<file path="src/rtl/bg_scroll_ctrl_if.sv">
// rtl/bg_scroll_ctrl_if.sv - raster-in / ROM-address-out signal bundle for bg_scroll_ctrl
interface bg_scroll_ctrl_if #(
    parameter int ADDR_W = 19,
    parameter int OFF_W  = 7
);
    logic [9:0]        DrawX;
    logic [9:0]        DrawY;
    logic              blank;
    logic [9:0]        p1_x;
    logic [9:0]        p2_x;
    logic              scroll_en;
    logic [ADDR_W-1:0] rom_address;
    logic              addr_valid;
    logic [OFF_W-1:0]  scroll_x;
    logic              frame_done;

    modport master (
        output DrawX, DrawY, blank, p1_x, p2_x, scroll_en,
        input  rom_address, addr_valid, scroll_x, frame_done
    );

    modport slave (
        input  DrawX, DrawY, blank, p1_x, p2_x, scroll_en,
        output rom_address, addr_valid, scroll_x, frame_done
    );
endinterface

</file>
<file path="src/rtl/bg_scroll_ctrl.sv">
// rtl/bg_scroll_ctrl.sv - background ROM address sequencer with vblank-only camera scroll
module bg_scroll_ctrl #(
    parameter int IMG_W   = 712,
    parameter int SCR_W   = 640,
    parameter int SCR_H   = 480,
    parameter int H_TOTAL = 800,
    parameter int V_TOTAL = 525,
    parameter int STEP    = 4,
    parameter int ADDR_W  = 19,
    parameter int OFF_W   = 7
) (
    input  logic           vga_clk,
    input  logic           reset_n,
    bg_scroll_ctrl_if.slave bus
);

    localparam logic [9:0]        X_LAST    = 10'(H_TOTAL - 1);
    localparam logic [9:0]        Y_LAST    = 10'(V_TOTAL - 1);
    localparam logic [9:0]        Y_VBS     = 10'(SCR_H);
    localparam logic [9:0]        Y_ROW_END = 10'(SCR_H - 1);
    localparam logic [9:0]        P_MAX     = 10'(IMG_W - 1);
    localparam logic [9:0]        HALF      = 10'(SCR_W / 2);
    localparam logic [9:0]        OFF_MAX10 = 10'(IMG_W - SCR_W);
    localparam logic [OFF_W-1:0]  OFF_MAX   = OFF_W'(IMG_W - SCR_W);
    localparam logic [OFF_W-1:0]  STEP_V    = OFF_W'(STEP);
    localparam logic [ADDR_W-1:0] PITCH     = ADDR_W'(IMG_W);

    typedef enum logic [2:0] {S_SYNC, S_RUN, S_CALC, S_MOVE, S_WAIT} state_t;

    state_t            state_q, state_d;
    logic [ADDR_W-1:0] row_base_q, row_base_d;
    logic [9:0]        p1_q, p1_d, p2_q, p2_d;
    logic [OFF_W-1:0]  target_q, target_d;
    logic [OFF_W-1:0]  scroll_q, scroll_d;
    logic [ADDR_W-1:0] addr_q, addr_d;
    logic              valid_q, valid_d;
    logic              done_q, done_d;

    logic              eof, vbs;
    logic [10:0]       sum;
    logic [9:0]        mid, t;
    logic [OFF_W-1:0]  diff, delta;

    assign eof = (bus.DrawX == X_LAST) && (bus.DrawY == Y_LAST);
    assign vbs = (bus.DrawX == 10'd0) && (bus.DrawY == Y_VBS);

    // Camera target: fighters' midpoint centred on screen, clamped into the image
    assign sum   = {1'b0, p1_q} + {1'b0, p2_q};
    assign mid   = 10'(sum >> 1);
    assign t     = (mid < HALF) ? 10'd0 : mid - HALF;
    assign diff  = (target_q > scroll_q) ? target_q - scroll_q : scroll_q - target_q;
    assign delta = (diff > STEP_V) ? STEP_V : diff;

    always_comb begin
        state_d    = state_q;
        row_base_d = row_base_q;
        p1_d       = p1_q;
        p2_d       = p2_q;
        target_d   = target_q;
        scroll_d   = scroll_q;
        done_d     = 1'b0;

        case (state_q)
            S_SYNC: begin
                if (eof) begin
                    row_base_d = '0;
                    state_d    = S_RUN;
                end
            end
            S_RUN: begin
                if (vbs) begin
                    p1_d    = (bus.p1_x > P_MAX) ? P_MAX : bus.p1_x;
                    p2_d    = (bus.p2_x > P_MAX) ? P_MAX : bus.p2_x;
                    state_d = S_CALC;
                end
            end
            S_CALC: begin
                target_d = (t > OFF_MAX10) ? OFF_MAX : t[OFF_W-1:0];
                state_d  = S_MOVE;
            end
            S_MOVE: begin
                done_d = 1'b1;
                if (bus.scroll_en) begin
                    scroll_d = (target_q > scroll_q) ? scroll_q + delta : scroll_q - delta;
                end
                state_d = S_WAIT;
            end
            S_WAIT: begin
                if (eof) state_d = S_RUN;
            end
            default: state_d = S_SYNC;
        endcase

        // Row base tracks y*IMG_W incrementally; it parks on the last visible row through vblank
        if (state_q != S_SYNC && bus.DrawX == X_LAST) begin
            if (bus.DrawY == Y_LAST)
                row_base_d = '0;
            else if (bus.DrawY < Y_ROW_END)
                row_base_d = row_base_q + PITCH;
        end
    end

    assign addr_d  = row_base_q + ADDR_W'(scroll_q) + ADDR_W'(bus.DrawX);
    assign valid_d = bus.blank && (state_q != S_SYNC);

    always_ff @(posedge vga_clk or negedge reset_n) begin
        if (!reset_n) begin
            state_q    <= S_SYNC;
            row_base_q <= '0;
            p1_q       <= '0;
            p2_q       <= '0;
            target_q   <= '0;
            scroll_q   <= '0;
            addr_q     <= '0;
            valid_q    <= 1'b0;
            done_q     <= 1'b0;
        end else begin
            state_q    <= state_d;
            row_base_q <= row_base_d;
            p1_q       <= p1_d;
            p2_q       <= p2_d;
            target_q   <= target_d;
            scroll_q   <= scroll_d;
            addr_q     <= addr_d;
            valid_q    <= valid_d;
            done_q     <= done_d;
        end
    end

    assign bus.rom_address = addr_q;
    assign bus.addr_valid  = valid_q;
    assign bus.scroll_x    = scroll_q;
    assign bus.frame_done  = done_q;

endmodule

</file>
<file path="src/flat_wrapper.sv">
// flat-port wrapper written by rule: the top's interface ports become plain ports
module bg_scroll_ctrl_flat 
#(
    parameter int IMG_W   = 712,
    parameter int SCR_W   = 640,
    parameter int SCR_H   = 480,
    parameter int H_TOTAL = 800,
    parameter int V_TOTAL = 525,
    parameter int STEP    = 4,
    parameter int ADDR_W  = 19,
    parameter int OFF_W   = 7
)
  (vga_clk, reset_n, bus_DrawX, bus_DrawY, bus_blank, bus_p1_x, bus_p2_x, bus_scroll_en, bus_rom_address, bus_addr_valid, bus_scroll_x, bus_frame_done);
  bg_scroll_ctrl_if #(.ADDR_W(ADDR_W), .OFF_W(OFF_W)) bus_i ();
  input  logic vga_clk;
  input  logic reset_n;
  input wire logic [$bits(bus_i.DrawX)-1:0] bus_DrawX;
  input wire logic [$bits(bus_i.DrawY)-1:0] bus_DrawY;
  input wire logic [$bits(bus_i.blank)-1:0] bus_blank;
  input wire logic [$bits(bus_i.p1_x)-1:0] bus_p1_x;
  input wire logic [$bits(bus_i.p2_x)-1:0] bus_p2_x;
  input wire logic [$bits(bus_i.scroll_en)-1:0] bus_scroll_en;
  output wire logic [$bits(bus_i.rom_address)-1:0] bus_rom_address;
  output wire logic [$bits(bus_i.addr_valid)-1:0] bus_addr_valid;
  output wire logic [$bits(bus_i.scroll_x)-1:0] bus_scroll_x;
  output wire logic [$bits(bus_i.frame_done)-1:0] bus_frame_done;
  assign bus_i.DrawX = bus_DrawX;
  assign bus_i.DrawY = bus_DrawY;
  assign bus_i.blank = bus_blank;
  assign bus_i.p1_x = bus_p1_x;
  assign bus_i.p2_x = bus_p2_x;
  assign bus_i.scroll_en = bus_scroll_en;
  assign bus_rom_address = bus_i.rom_address;
  assign bus_addr_valid = bus_i.addr_valid;
  assign bus_scroll_x = bus_i.scroll_x;
  assign bus_frame_done = bus_i.frame_done;
  bg_scroll_ctrl #(.IMG_W(IMG_W), .SCR_W(SCR_W), .SCR_H(SCR_H), .H_TOTAL(H_TOTAL), .V_TOTAL(V_TOTAL), .STEP(STEP), .ADDR_W(ADDR_W), .OFF_W(OFF_W)) u_core (.vga_clk(vga_clk), .reset_n(reset_n), .bus(bus_i));
endmodule
</file>
<file path="config.mk">
export PLATFORM = ihp-sg13g2
export DESIGN_NAME = bg_scroll_ctrl_flat
export DESIGN_NICKNAME = d
export VERILOG_FILES = /design/src/rtl/bg_scroll_ctrl_if.sv /design/src/rtl/bg_scroll_ctrl.sv /design/src/flat_wrapper.sv
export SDC_FILE = /design/constraint.sdc
export NUM_CORES = 1
export LEC_CHECK = 0
export BUFFER_PORTS_ARGS = -buffer_cell sg13g2_buf_2
export CAP_MARGIN = 20
export CORE_MARGIN = 24
export CORE_UTILIZATION = 60
export CTS_CLUSTER_DIAMETER = 120
export DETAILED_ROUTE_END_ITERATION = 6
export HOLD_SLACK_MARGIN = 0.05
export PLACE_DENSITY_LB_ADDON = 0.2
export SYNTH_ARGS = -nofsm -noshare
export SYNTH_HDL_FRONTEND = slang
export SYNTH_SLANG_ARGS = --single-unit
</file>
<file path="constraint.sdc">
create_clock -name vga_clk -period 5.5 [get_ports vga_clk]
set_input_delay 0.55 -clock vga_clk [delete_from_list [all_inputs] [get_ports vga_clk]]
set_output_delay 0.55 -clock vga_clk [all_outputs]
set_load 0.1 [all_outputs]
</file>
* Yosys cells after proc, flatten, opt, wreduce, memory -nomap -nowiden *
Cells that the tools add are included.

storage, ports and cells
  input bits = 44
  register bits = 77
  logic and storage cells = 61

operators by class
  mux-type cells = 16
  magnitude comparators = 7
  reductions and logical operators = 11
  equal/unequal tests = 9
  add/sub/neg operators = 9

operators with widths
  kind                                                  number
  two-way mux 19 bit                                    5
  two-way mux 10 bit                                    3
  two-way mux 7 bit                                     4
  subtractor 7 bit                                      3
  == test 10 bit (second input constant)                2
  > comparator 10 bit (second input constant)           2
  < comparator 10 x 9 -> 1 bit (second input constant)  2
  adder 19 x 10 -> 19 bit                               1
  adder 19 x 10 -> 19 bit (second input constant)       1
  adder 19 x 7 -> 19 bit                                1
  case mux 3 bit (4 select lines)                       1
  adder 10 x 10 -> 11 bit                               1
  == test 10 x 9 -> 1 bit (second input constant)       1
  > comparator 10 x 7 -> 1 bit (second input constant)  1
  logical NOT 10 bit                                    1
  subtractor 10 x 9 -> 10 bit (second input constant)   1
  adder 7 bit                                           1
  > comparator 7 x 3 -> 1 bit (second input constant)   1
  > comparator 7 bit                                    1
  == test 3 x 2 -> 1 bit (second input constant)        2
  two-way mux 3 bit                                     2
  AND reduction 2 bit                                   3
  logical AND 1 bit                                     4
  != test 2 x 1 -> 1 bit (second input constant)        2
  other kinds (6)                                       6

* Longest topological paths before layout *
Gate-level depths: netlist of run 1.

  depth after elaboration = 7
  gate-level depth with buffers = 14
  mapped depth without buffers = 11

* Worst setup path before layout of run 1 *
Ideal clock, no wire load.

  kind = register to register
  start point = reg u_core.scroll_q[0], in the netlist u_core.bus.scroll_x[0]
  end point = reg u_core.addr_q[18], in the netlist u_core.bus.rom_address[18]
  cell stages (with the launch flop) = 15
  required time = 5.377 ns
  setup slack = 3.123 ns
  buffers on the path = 3
  library setup time = 0.123 ns
  data arrival time = 2.255 ns
  path through = dfrbpq_1 -> buf_16 -> a21o_1 -> a22oi_1 -> or2_1 -> o21ai_1 -> nand3_1 -> a221oi_1 -> buf_2 -> o21ai_1 -> nor4_2 -> a21o_1 -> buf_8 -> nand4_1 -> xnor2_1

between the ends
  cells in the longest elaborated chain, start to end = 2

RTL lines
  element                  RTL line               text
  from (decl)              bg_scroll_ctrl.sv:34   logic [OFF_W-1:0] scroll_q, scroll_d;
  from (signal assigned)   bg_scroll_ctrl.sv:123  scroll_q <= scroll_d;
  adder 19 x 7 -> 19 bit   bg_scroll_ctrl.sv:103  assign addr_d = row_base_q + ADDR_W'(scroll_q) + ADDR_W'(bus.DrawX);
  adder 19 x 10 -> 19 bit  bg_scroll_ctrl.sv:103
  via u_core.addr_d[18]    bg_scroll_ctrl.sv:35   logic [ADDR_W-1:0] addr_q, addr_d;
  to (signal assigned)     bg_scroll_ctrl.sv:124  addr_q <= addr_d;
  to (decl)                bg_scroll_ctrl.sv:35

The timed path passes the listed nets, and every way through them passes these cells.
A chain may end at the register's enable or synchronous reset.

* Worst setup path after layout of run 1 *
  start point = reg u_core.scroll_q[2], in the netlist u_core.bus.scroll_x[2]
  end point = reg u_core.addr_q[18], in the netlist u_core.bus.rom_address[18]

The elaborated chain is that of the path after synthesis.

==> results of run 1 <==
## power groups by stage
stage	combinational (mW)	clock [mW]	sequential (mW)
floorplan	0.0211	0	0.780
global placement	0.0659	0	0.761
detailed placement	0.0675	0	0.761
CTS	0.0679	0.377	0.753
global route	0.0732	0.397	0.753
finish	0.0677	0.368	0.753
## flip-flops by register name, summed over array words and instances (netlist names)
register and cells:
u_core.bus.addr_valid 1, u_core.bus.frame_done 1, u_core.bus.rom_address 19, u_core.p2_q 10, u_core.bus.scroll_x 7, u_core.row_base_q 19, u_core.state_q 3, u_core.p1_q 10
u_core.target_q 7
## cells by family after synthesis
kind of cell	Yosys count	share of synthesized area
multiplexers	9	0.0159
flip-flops	77	0.368
XOR/XNOR	71	0.101
AND/OR/NAND/NOR	317	0.277
buffers and inverters	87	0.0758
AO/OA/AOI/OAI	165	0.162
## routing by layer
layer / part of all wire / global-route usage / wire (um) / vias up
Metal5: 0.0033 / 0 / 65 / -
Metal3: 0.43 / 0.129 / 8340 / 178
Metal2: 0.53 / 0.220 / 10400 / 2371
Metal4: 0.042 / 0.00257 / 827 / 9
Metal1: - / - / - / 2678
## synthesized netlist by cell type
master	instances
inv_1	30
nor2b_1	23
a22oi_1	7
a221oi_1	13
or3_1	7
nor4_1	11
and2_1	33
dfrbpq_1	77
nor4_2	2
nand2_1	57
a21o_2	1
and3_1	9
nor3_1	17
nand4_1	22
or4_1	2
a21oi_2	1
or2_1	14
buf_8	7
buf_16	1
buf_2	10
buf_4	4
nand2_2	2
nand3b_1	2
buf_1	33
inv_2	2
nor2_1	63
nand3_1	34
o21ai_1	64
mux2_1	9
a21o_1	19
xor2_1	9
and4_1	1
a21oi_1	60
nor2b_2	2
xnor2_1	62
nand2b_1	16
## worst paths after layout
| check | endpoint | slack (ns) | cells past startpoint |
|---|---|---|---|
| setup / recovery | u_core.bus.rom_address[18] | 2.89 | 12 |
| hold / removal | u_core.bus.scroll_x[3] | 0.30 | 1 |
| setup reg to reg | u_core.bus.rom_address[18] | 2.89 | 12 |
| hold reg to reg | u_core.bus.scroll_x[3] | 0.30 | 1 |
| max in group asynchronous | u_core.p1_q[4] | 4.25 | 4 |
| min in group asynchronous | u_core.row_base_q[18] | 0.46 | 1 |
## through the flow
| stage | area (um^2) | hold WS [ns] | utilization | power (mW) |
|---|---|---|---|---|
| global placement | 10500 | 0.289 | 0.646 | 0.827 |
| global route | 10900 | 0.324 | 0.671 | 1.22 |
| CTS | 10900 | 0.307 | 0.671 | 1.20 |
| floorplan | 10200 | 0.264 | - | 0.801 |
| finish | 10900 | 0.302 | 0.671 | 1.19 |
| detailed placement | 10500 | 0.297 | 0.646 | 0.828 |
## cell type report
type,count,share of cell area
Inverter,32,0.0163
Multi-Input combinational cell,562,0.520
Clock inverter,3,0.00149
Sequential cell,77,0.345
Clock buffer,17,0.0359
Timing Repair Buffer,104,0.0808
## worst max-delay path, stage by stage, from the launching register on
cell      delay, ns
dfrbpq_1       0.24
buf_1          0.21
and2_1         0.15
nand2_1        0.06
or3_1          0.14
nand3_1        0.10
a221oi_1       0.10
a221oi_1       0.39
o21ai_1        0.18
nor4_2         0.35
a21o_1         0.30
nand4_1        0.16
xnor2_1        0.12
==> results.toml, run 1 <==
[critical_path]
reg2reg_from = "u_core.bus.scroll_x[2]"
crit_path_start = "u_core.bus.scroll_x[2]"
crit_path_start_kind = "flip-flop"
critPathMaxFanout = 8
path_class = "flip-flop to flip-flop"
worstPathRequired_ns = 5.71
arrival_ns = 2.82
end_kind = "flip-flop"

[detailed_routing]
dr.pass1.iters = 4
first_iter_violations = 275
wl_um = 19600
antenna_left = 0
drc = 0
vias = 5236
vias_per_cell = 6.59
wl_per_cell_um = 24.6

[sta]
slew_viol_final = 0
setup_slack_ns = 2.89
fin_crit_sh = 0.475
fmax_ghz = 0.383
setup_viol = 0
tns_ns = 0
slew-limit-headroom = 0.812
finalHoldViolCount = 0
rsz0062_at_grt = "false"
period_minus_slack_ns = 2.61
timing_worst_slew_pin_value_ns = 0.472
drv_fanout = 1
finClkSkew_ns = 0.00783

[min_path]
hp-class = "flip-flop to flip-flop"
min-delay-start = "u_core.bus.scroll_x[3]"

[logic_synthesis]
synth_top_area_cell = "dfrbpq_1"
ys_seq_elements = 77
yosysSeqAreaShare = 0.368
synth_area_leaders = "dfrbpq_1, xnor2_1, o21ai_1"
synth_area_um2 = 10200
yosysWarnings = 1
avgSynthCellArea_um2 = 14.1
synth_cell_types = 36
synthCells = 726
synth_nets = 770
synth_top_area_share = 0.368

[clocking]
clock_latency_ns = 0.34
cts_hold_buf = 0
root_buffer = "buf_4"
cts_buffer_depth = 2
cts_sinks = 77
tritoncts = "built"
numCtsBuffers = 17
cts_setup_buffers = 0
htree_levels = 4
cts.repair.resized = 0
clk_pin_slew_worst_paths_ns = 0.03

[floorplanning]
rows = 33
io_pins = 72
fp.coreArea_um2 = 16300
die_area_um2 = 31900
die_w_um = 179
die_h_um = 179
taps = 0
start_util = 0.629

[layout]
stdcell_count = 795
final_common_cell = "dfrbpq_1"
seq_area_um2 = 3770
nFillCells = 843
drive_above_1_share = 0.123
multi_input_area_um2 = 5690
final_cell_mix = "dfrbpq_1, buf_2, o21ai_1, nor2_1, xnor2_1"
layout.nets = 838
diodes = 0
area_growth_pct = 6.77

[grt]
grt_max_degree = 17
grt-ovfl-total = 0
grtUsageTotal = 0.0852
antenna_found_initial = 0
grt_pass1_vias = 5216
grt_pass1_wl_um = 31900

[placement]
hpwlAfterDp_um = 15600
routabilityCongestion = 0.496
portBuffers = 71
dp.cells = 775
place_ws_ns = 2.67

[power]
pwr-share-clk = 0.310
p_sw_uw = 194
power.share.combinational = 0.057
power_frac_seq = 0.633
power_leakage_nw = 388
p_sw_frac = 0.163
p_per_area_nw_per_um2 = 109
intPower_uw = 995
vdd_ir_drop_max_mv = 2.39

[status]
status = "finished, violations left"
violations = "fanout limit"

[job]
drv_cap = 0
(Power assumes the default switching activity.)
==> run 2: changes to the inputs <==
ABC_AREA = 1   (was not set)
CORE_UTILIZATION = 59   (was 60)
clock period = 2.7 ns   (was 5.5 ns; I/O delays follow)
==> run 2 against run 1 <==
The flow still finishes with violations (fanout limit). Utilization increased by 2.4 points. Critical endpoint is now u_core.bus.scroll_x[5]. Maximum frequency increased by 6.3%. Non-clock buffer count decreased by 15. Synthesized cell count decreased by 6.2%. Critical path depth increased by 10.
==> results.toml, run 2 <==
[min_path]
min_to = "u_core.bus.addr_valid"
holdPathStages = 2
min-delay-start = "bus_blank"
hp-class = "primary input to flip-flop"

[clocking]
cts_setup_buffers = 0
root_buffer = "buf_4"
clock_latency_ns = 0.33
tritoncts = "built"
clk_pin_slew_worst_paths_ns = 0.03
cts_hold_buf = 0
cts_buffer_depth = 2
htree_levels = 4
cts.repair.resized = 0
numCtsBuffers = 17
cts_sinks = 77

[layout]
fin_area_um2 = 10000
nFillCells = 741
final_cell_mix = "nand2_1, inv_1, dfrbpq_1, nor2_1, buf_2"
area_growth_pct = 12.4
stdcell_count = 782
final_common_cell = "nand2_1"
diodes = 0
drive_above_1_share = 0.143
utilization = 0.696
layout.nets = 825
seq_area_um2 = 3770
multi_input_area_um2 = 4400

[logic_synthesis]
synth_nets = 725
synth_top_area_share = 0.423
synth_area_leaders = "dfrbpq_1, nand2_1, inv_1"
synth_top_area_cell = "dfrbpq_1"
yosys-top-cells-count = "nand2_1, inv_1, dfrbpq_1"
yosysSeqAreaShare = 0.423
ys_seq_elements = 77
yosysWarnings = 1
synth_most_common_cell = "nand2_1"
synthCells = 681
synth_cell_types = 30
avgSynthCellArea_um2 = 13.1
synth_area_um2 = 8910
ys.flop_type = "dfrbpq_1"

[sta]
period_minus_slack_ns = 2.46
fin_crit_sh = 0.910
finClkSkew_ns = 0.00329
slew-limit-headroom = 0.851
fmax_ghz = 0.407
slew_viol_final = 0
setup_slack_ns = 0.243
finalHoldViolCount = 0
whs_ns = 0.0889
rsz0062_at_grt = "false"
drv_fanout = 1
timing_worst_slew_pin_value_ns = 0.374
setup_viol = 0
tns_ns = 0

[critical_path]
reg2reg_slack_ns = 0.24
slowest_stage = "dfrbpq_1"
arrival_ns = 2.68
path_class = "flip-flop to flip-flop"
worstPathCellList = "nor2_1 > inv_1 > nand2_1 > inv_1 > nand2_1 > nor2_1 > nand3_1 > nand2_2 > buf_1 > nand2_1 > o21ai_1 > nand2b_1 > nand3b_1 > nand3_1 > a21oi_2 > nor2b_2 > nor2b_2 > nand2_2 > nand2_1 > nand2_1 > nand3_1 > nand2_1"
critPathMaxStageDelay_ns = 0.27
critPathMaxFanout = 8
reg2reg_from = "u_core.bus.scroll_x[3]"
end_kind = "flip-flop"
worstPathRequired_ns = 2.92
crit_top_cell = "nand2_1"
reg2reg_to = "u_core.bus.scroll_x[5]"
worstRegToRegCells = 22
crit_path_start_kind = "flip-flop"

[grt]
grt_pass1_vias = 4542
antenna_found_initial = 0
use_metal2 = 0.196
busiest_layer = "Metal2"
grt_max_degree = 17
grt_use_metal4 = 0.000309
grt_pass1_wl_um = 26300
use_metal3 = 0.120
grt-ovfl-total = 0
grtUsageTotal = 0.0769

[detailed_routing]
first_iter_violations = 253
dr.pass1.iters = 4
wl_per_cell_um = 20.8
wl_um = 16200
antenna_left = 0
drc = 0
vias_per_cell = 5.82
vias = 4552

[placement]
hpwlAfterDp_um = 13300
place_area_um2 = 9610
dp.cells = 762
portBuffers = 71
place_ws_ns = 0.264
routabilityCongestion = 0.538

[power]
p_total_mw = 3.88
p_per_area_nw_per_um2 = 387
power_leakage_nw = 321
vdd_ir_drop_max_mv = 10.3

[floorplanning]
fp.coreArea_um2 = 14400
die_area_um2 = 29200
start_util = 0.619
die_w_um = 171
io_pins = 72
taps = 0
die_h_um = 171
rows = 31

[status]
status = "finished, violations left"
violations = "fanout limit"

[job]
drv_cap = 0
==> run 2: worst max-delay path by stage <==
stage | startpoint | endpoint | slack [ns] | depth (start not counted)
global placement | bus_DrawX[2] | u_core.bus.rom_address[17] | 0.33 | 19
detailed placement | bus_DrawX[2] | u_core.bus.rom_address[18] | 0.26 | 19
finish | u_core.bus.scroll_x[3] | u_core.bus.scroll_x[5] | 0.24 | 22
global route | u_core.bus.scroll_x[3] | u_core.bus.scroll_x[5] | 0.04 | 23
CTS | u_core.bus.scroll_x[3] | u_core.bus.scroll_x[5] | 0.31 | 22
floorplan | u_core.bus.scroll_x[1] | u_core.bus.rom_address[18] | 0.44 | 17
==> run 2: area by class of cell <==
type | count | share of cell area
Inverter | 120 | 0.0659
Sequential cell | 77 | 0.377
Clock buffer | 17 | 0.0391
Timing Repair Buffer | 89 | 0.0774
Clock inverter | 3 | 0.00163
Multi-Input combinational cell | 476 | 0.439
==> run 2: cells by family after synthesis <==
group	share of synthesized area
mux	0.00407
simple gates	0.299
flops	0.423
xor+xnor	0.0815
compound gates	0.109
buf+inv	0.0827
==> run 2: per-layer routing <==
metal,vias to the layer above,part of all wire,routed length (um)
Metal1,2406,-,-
Metal2,2029,0.54,8710
Metal3,117,0.44,7060
Metal4,0,0.028,460
Metal5,-,0,0
==> run 2: power by group <==
group / switching, mW / internal (mW)
combinational: 0.950 / 0.417
sequential: 0.0654 / 1.70
clock: 0.297 / 0.449
total: 1.31 / 2.57
==> run 2: critical path, delay by kind of cell (launching register included) <==
kind            cells  cell delay, ns
compound gates      2            0.20
buf+inv             3            0.32
flops               1            0.27
simple gates       17            1.55
==> run 3: changes to the inputs <==
BUFFER_PORTS_ARGS = -buffer_cell sg13g2_buf_1   (was -buffer_cell sg13g2_buf_2)
==> run 3 against run 2 <==
The flow still finishes with violations (fanout limit). Register-to-register slack better by 0.07 ns. Clock-buffer cell count stayed put. Power is 0.90% lower. Critical path depth is 3 lower. Non-clock buffer count is 1 higher. Clock skew is 0.0023 ns higher. Global-route usage is 0.13 points higher. Die area stayed put. Wire length is 0.24% higher. Combinational power is 3% lower. Via count is 1.3% lower. Sequential power hardly changed.
==> results.toml, run 3 (synthesis results as in run 2) <==
[critical_path]
critPathMaxStageDelay_ns = 0.27
critical_path.top_delay_family = "simple AND/OR/NAND/NOR gates"
end_kind = "flip-flop"
arrival_ns = 2.59
path_buf_inv = 4
path_class = "flip-flop to flip-flop"
crit_top_cell = "nor2_1"
worstPathRequired_ns = 2.90
worstPathCellList = "inv_2 > nor2_1 > nor2_1 > inv_1 > nor2_1 > nand3_1 > nand2_2 > buf_1 > inv_2 > nand2_1 > nand3_1 > nand3b_1 > nand3_1 > a21oi_2 > nor2b_2 > nor2b_2 > nor2_1 > nand3b_1 > o21ai_1"
crit_path_start_kind = "flip-flop"
slowest_stage = "nand3_1"
critPathMaxFanout = 8

[clocking]
root_buffer = "buf_4"
htree_levels = 4
tritoncts = "built"
cts_buffer_depth = 2
cts_sinks = 77
clk_pin_slew_worst_paths_ns = 0.03
numCtsBuffers = 17
cts.repair.resized = 0
clock_latency_ns = 0.34

[layout]
final_cell_mix = "nand2_1, inv_1, buf_1, dfrbpq_1, nor2_1"
drive_above_1_share = 0.0536
layout.nets = 826
final_common_cell = "nand2_1"
diodes = 0
fin_area_um2 = 9900
area_growth_pct = 11.2
nFillCells = 720

[sta]
fin_crit_sh = 0.885
drv_fanout = 1
slew_viol_final = 0
tns_ns = 0
fmax_ghz = 0.419
whs_ns = 0.0972
timing_worst_slew_pin_value_ns = 0.438
finClkSkew_ns = 0.00557
setup_viol = 0
finalHoldViolCount = 0
rsz0062_at_grt = "false"
period_minus_slack_ns = 2.39
slew-limit-headroom = 0.825

[grt]
grt_max_degree = 17
antenna_found_initial = 0
grt_pass1_vias = 4424
grt-ovfl-total = 0
grtUsageTotal = 0.0782
grt_pass1_wl_um = 26600

[floorplanning]
taps = 0
die_w_um = 171
io_pins = 72
die_h_um = 171
fp.coreArea_um2 = 14400
start_util = 0.619
rows = 31
die_area_um2 = 29200

[min_path]
hp-class = "primary input to flip-flop"

[placement]
place_area_um2 = 9480
routabilityCongestion = 0.520
portBuffers = 71
hpwlAfterDp_um = 13200

[detailed_routing]
wl_per_cell_um = 20.8
wl_um = 16300
vias_per_cell = 5.74
first_iter_violations = 320
antenna_left = 0
drc = 0
vias = 4495
dr.pass1.iters = 4

[power]
vdd_ir_drop_max_mv = 11.5
p_total_mw = 3.84
p_per_area_nw_per_um2 = 388
power_leakage_nw = 327

[status]
violations = "fanout limit"
status = "finished, violations left"

[job]
drv_cap = 0
## run 3: final timing paths
| path | slack [ns] | startpoint | end | cells after the start |
|---|---|---|---|---|
| worst max-delay path | 0.31 | u_core.bus.scroll_x[4] | u_core.bus.scroll_x[4] | 19 |
| worst min-delay path | 0.1 | bus_p2_x[1] | u_core.p2_q[1] | 3 |
| worst max register to register | 0.31 | u_core.bus.scroll_x[4] | u_core.bus.scroll_x[4] | 19 |
| worst min register to register | 0.30 | u_core.p2_q[4] | u_core.p2_q[4] | 2 |
| max in group asynchronous | 1.78 | reset_n | u_core.p2_q[2] | 4 |
| min in group asynchronous | 0.23 | reset_n | u_core.bus.rom_address[13] | 1 |
## run 3: layer usage
| layer | GRT usage | up-vias | routed length (um) |
|---|---|---|---|
| Metal3 | 0.118 | 129 | 6950 |
| Metal2 | 0.204 | 1957 | 8770 |
| Metal5 | 0 | - | 0 |
| Metal1 | - | 2409 | - |
| Metal4 | 0.00108 | 0 | 548 |
## run 3: through the flow
stage / cells / util / setup slack [ns]
floorplan: 681 / - / 0.438
global placement: 762 / 0.658 / 0.341
detailed placement: 762 / 0.658 / 0.295
CTS: 782 / 0.687 / 0.360
global route: 783 / 0.688 / 0.0339
finish: 783 / 0.688 / 0.311
## run 3: what timing repair did
action / in CTS / in global routing
setup buffers: 0 / 0
hold buffers: 0 / 1
endpoints found under the hold margin: 0 / 1
## run 3: worst min-delay path, stage by stage
cell and delay (ns):
buf_1 0.05, inv_1 0.03, a22oi_1 0.05
## run 3: layout make-up
cell class,count,area [um^2],share of cell area
inverter,120,660,0.0667
sequential,77,3770,0.381
timing repair buffer,90,664,0.0670
multi-input combinational,476,4400,0.444
clock inverter,3,16.3,0.00165
clock buffer,17,392,0.0396
## run 3: report_power, final
part / internal, mW / switching [mW]
sequential: 1.70 / 0.0624
clock: 0.450 / 0.303
combinational: 0.388 / 0.941
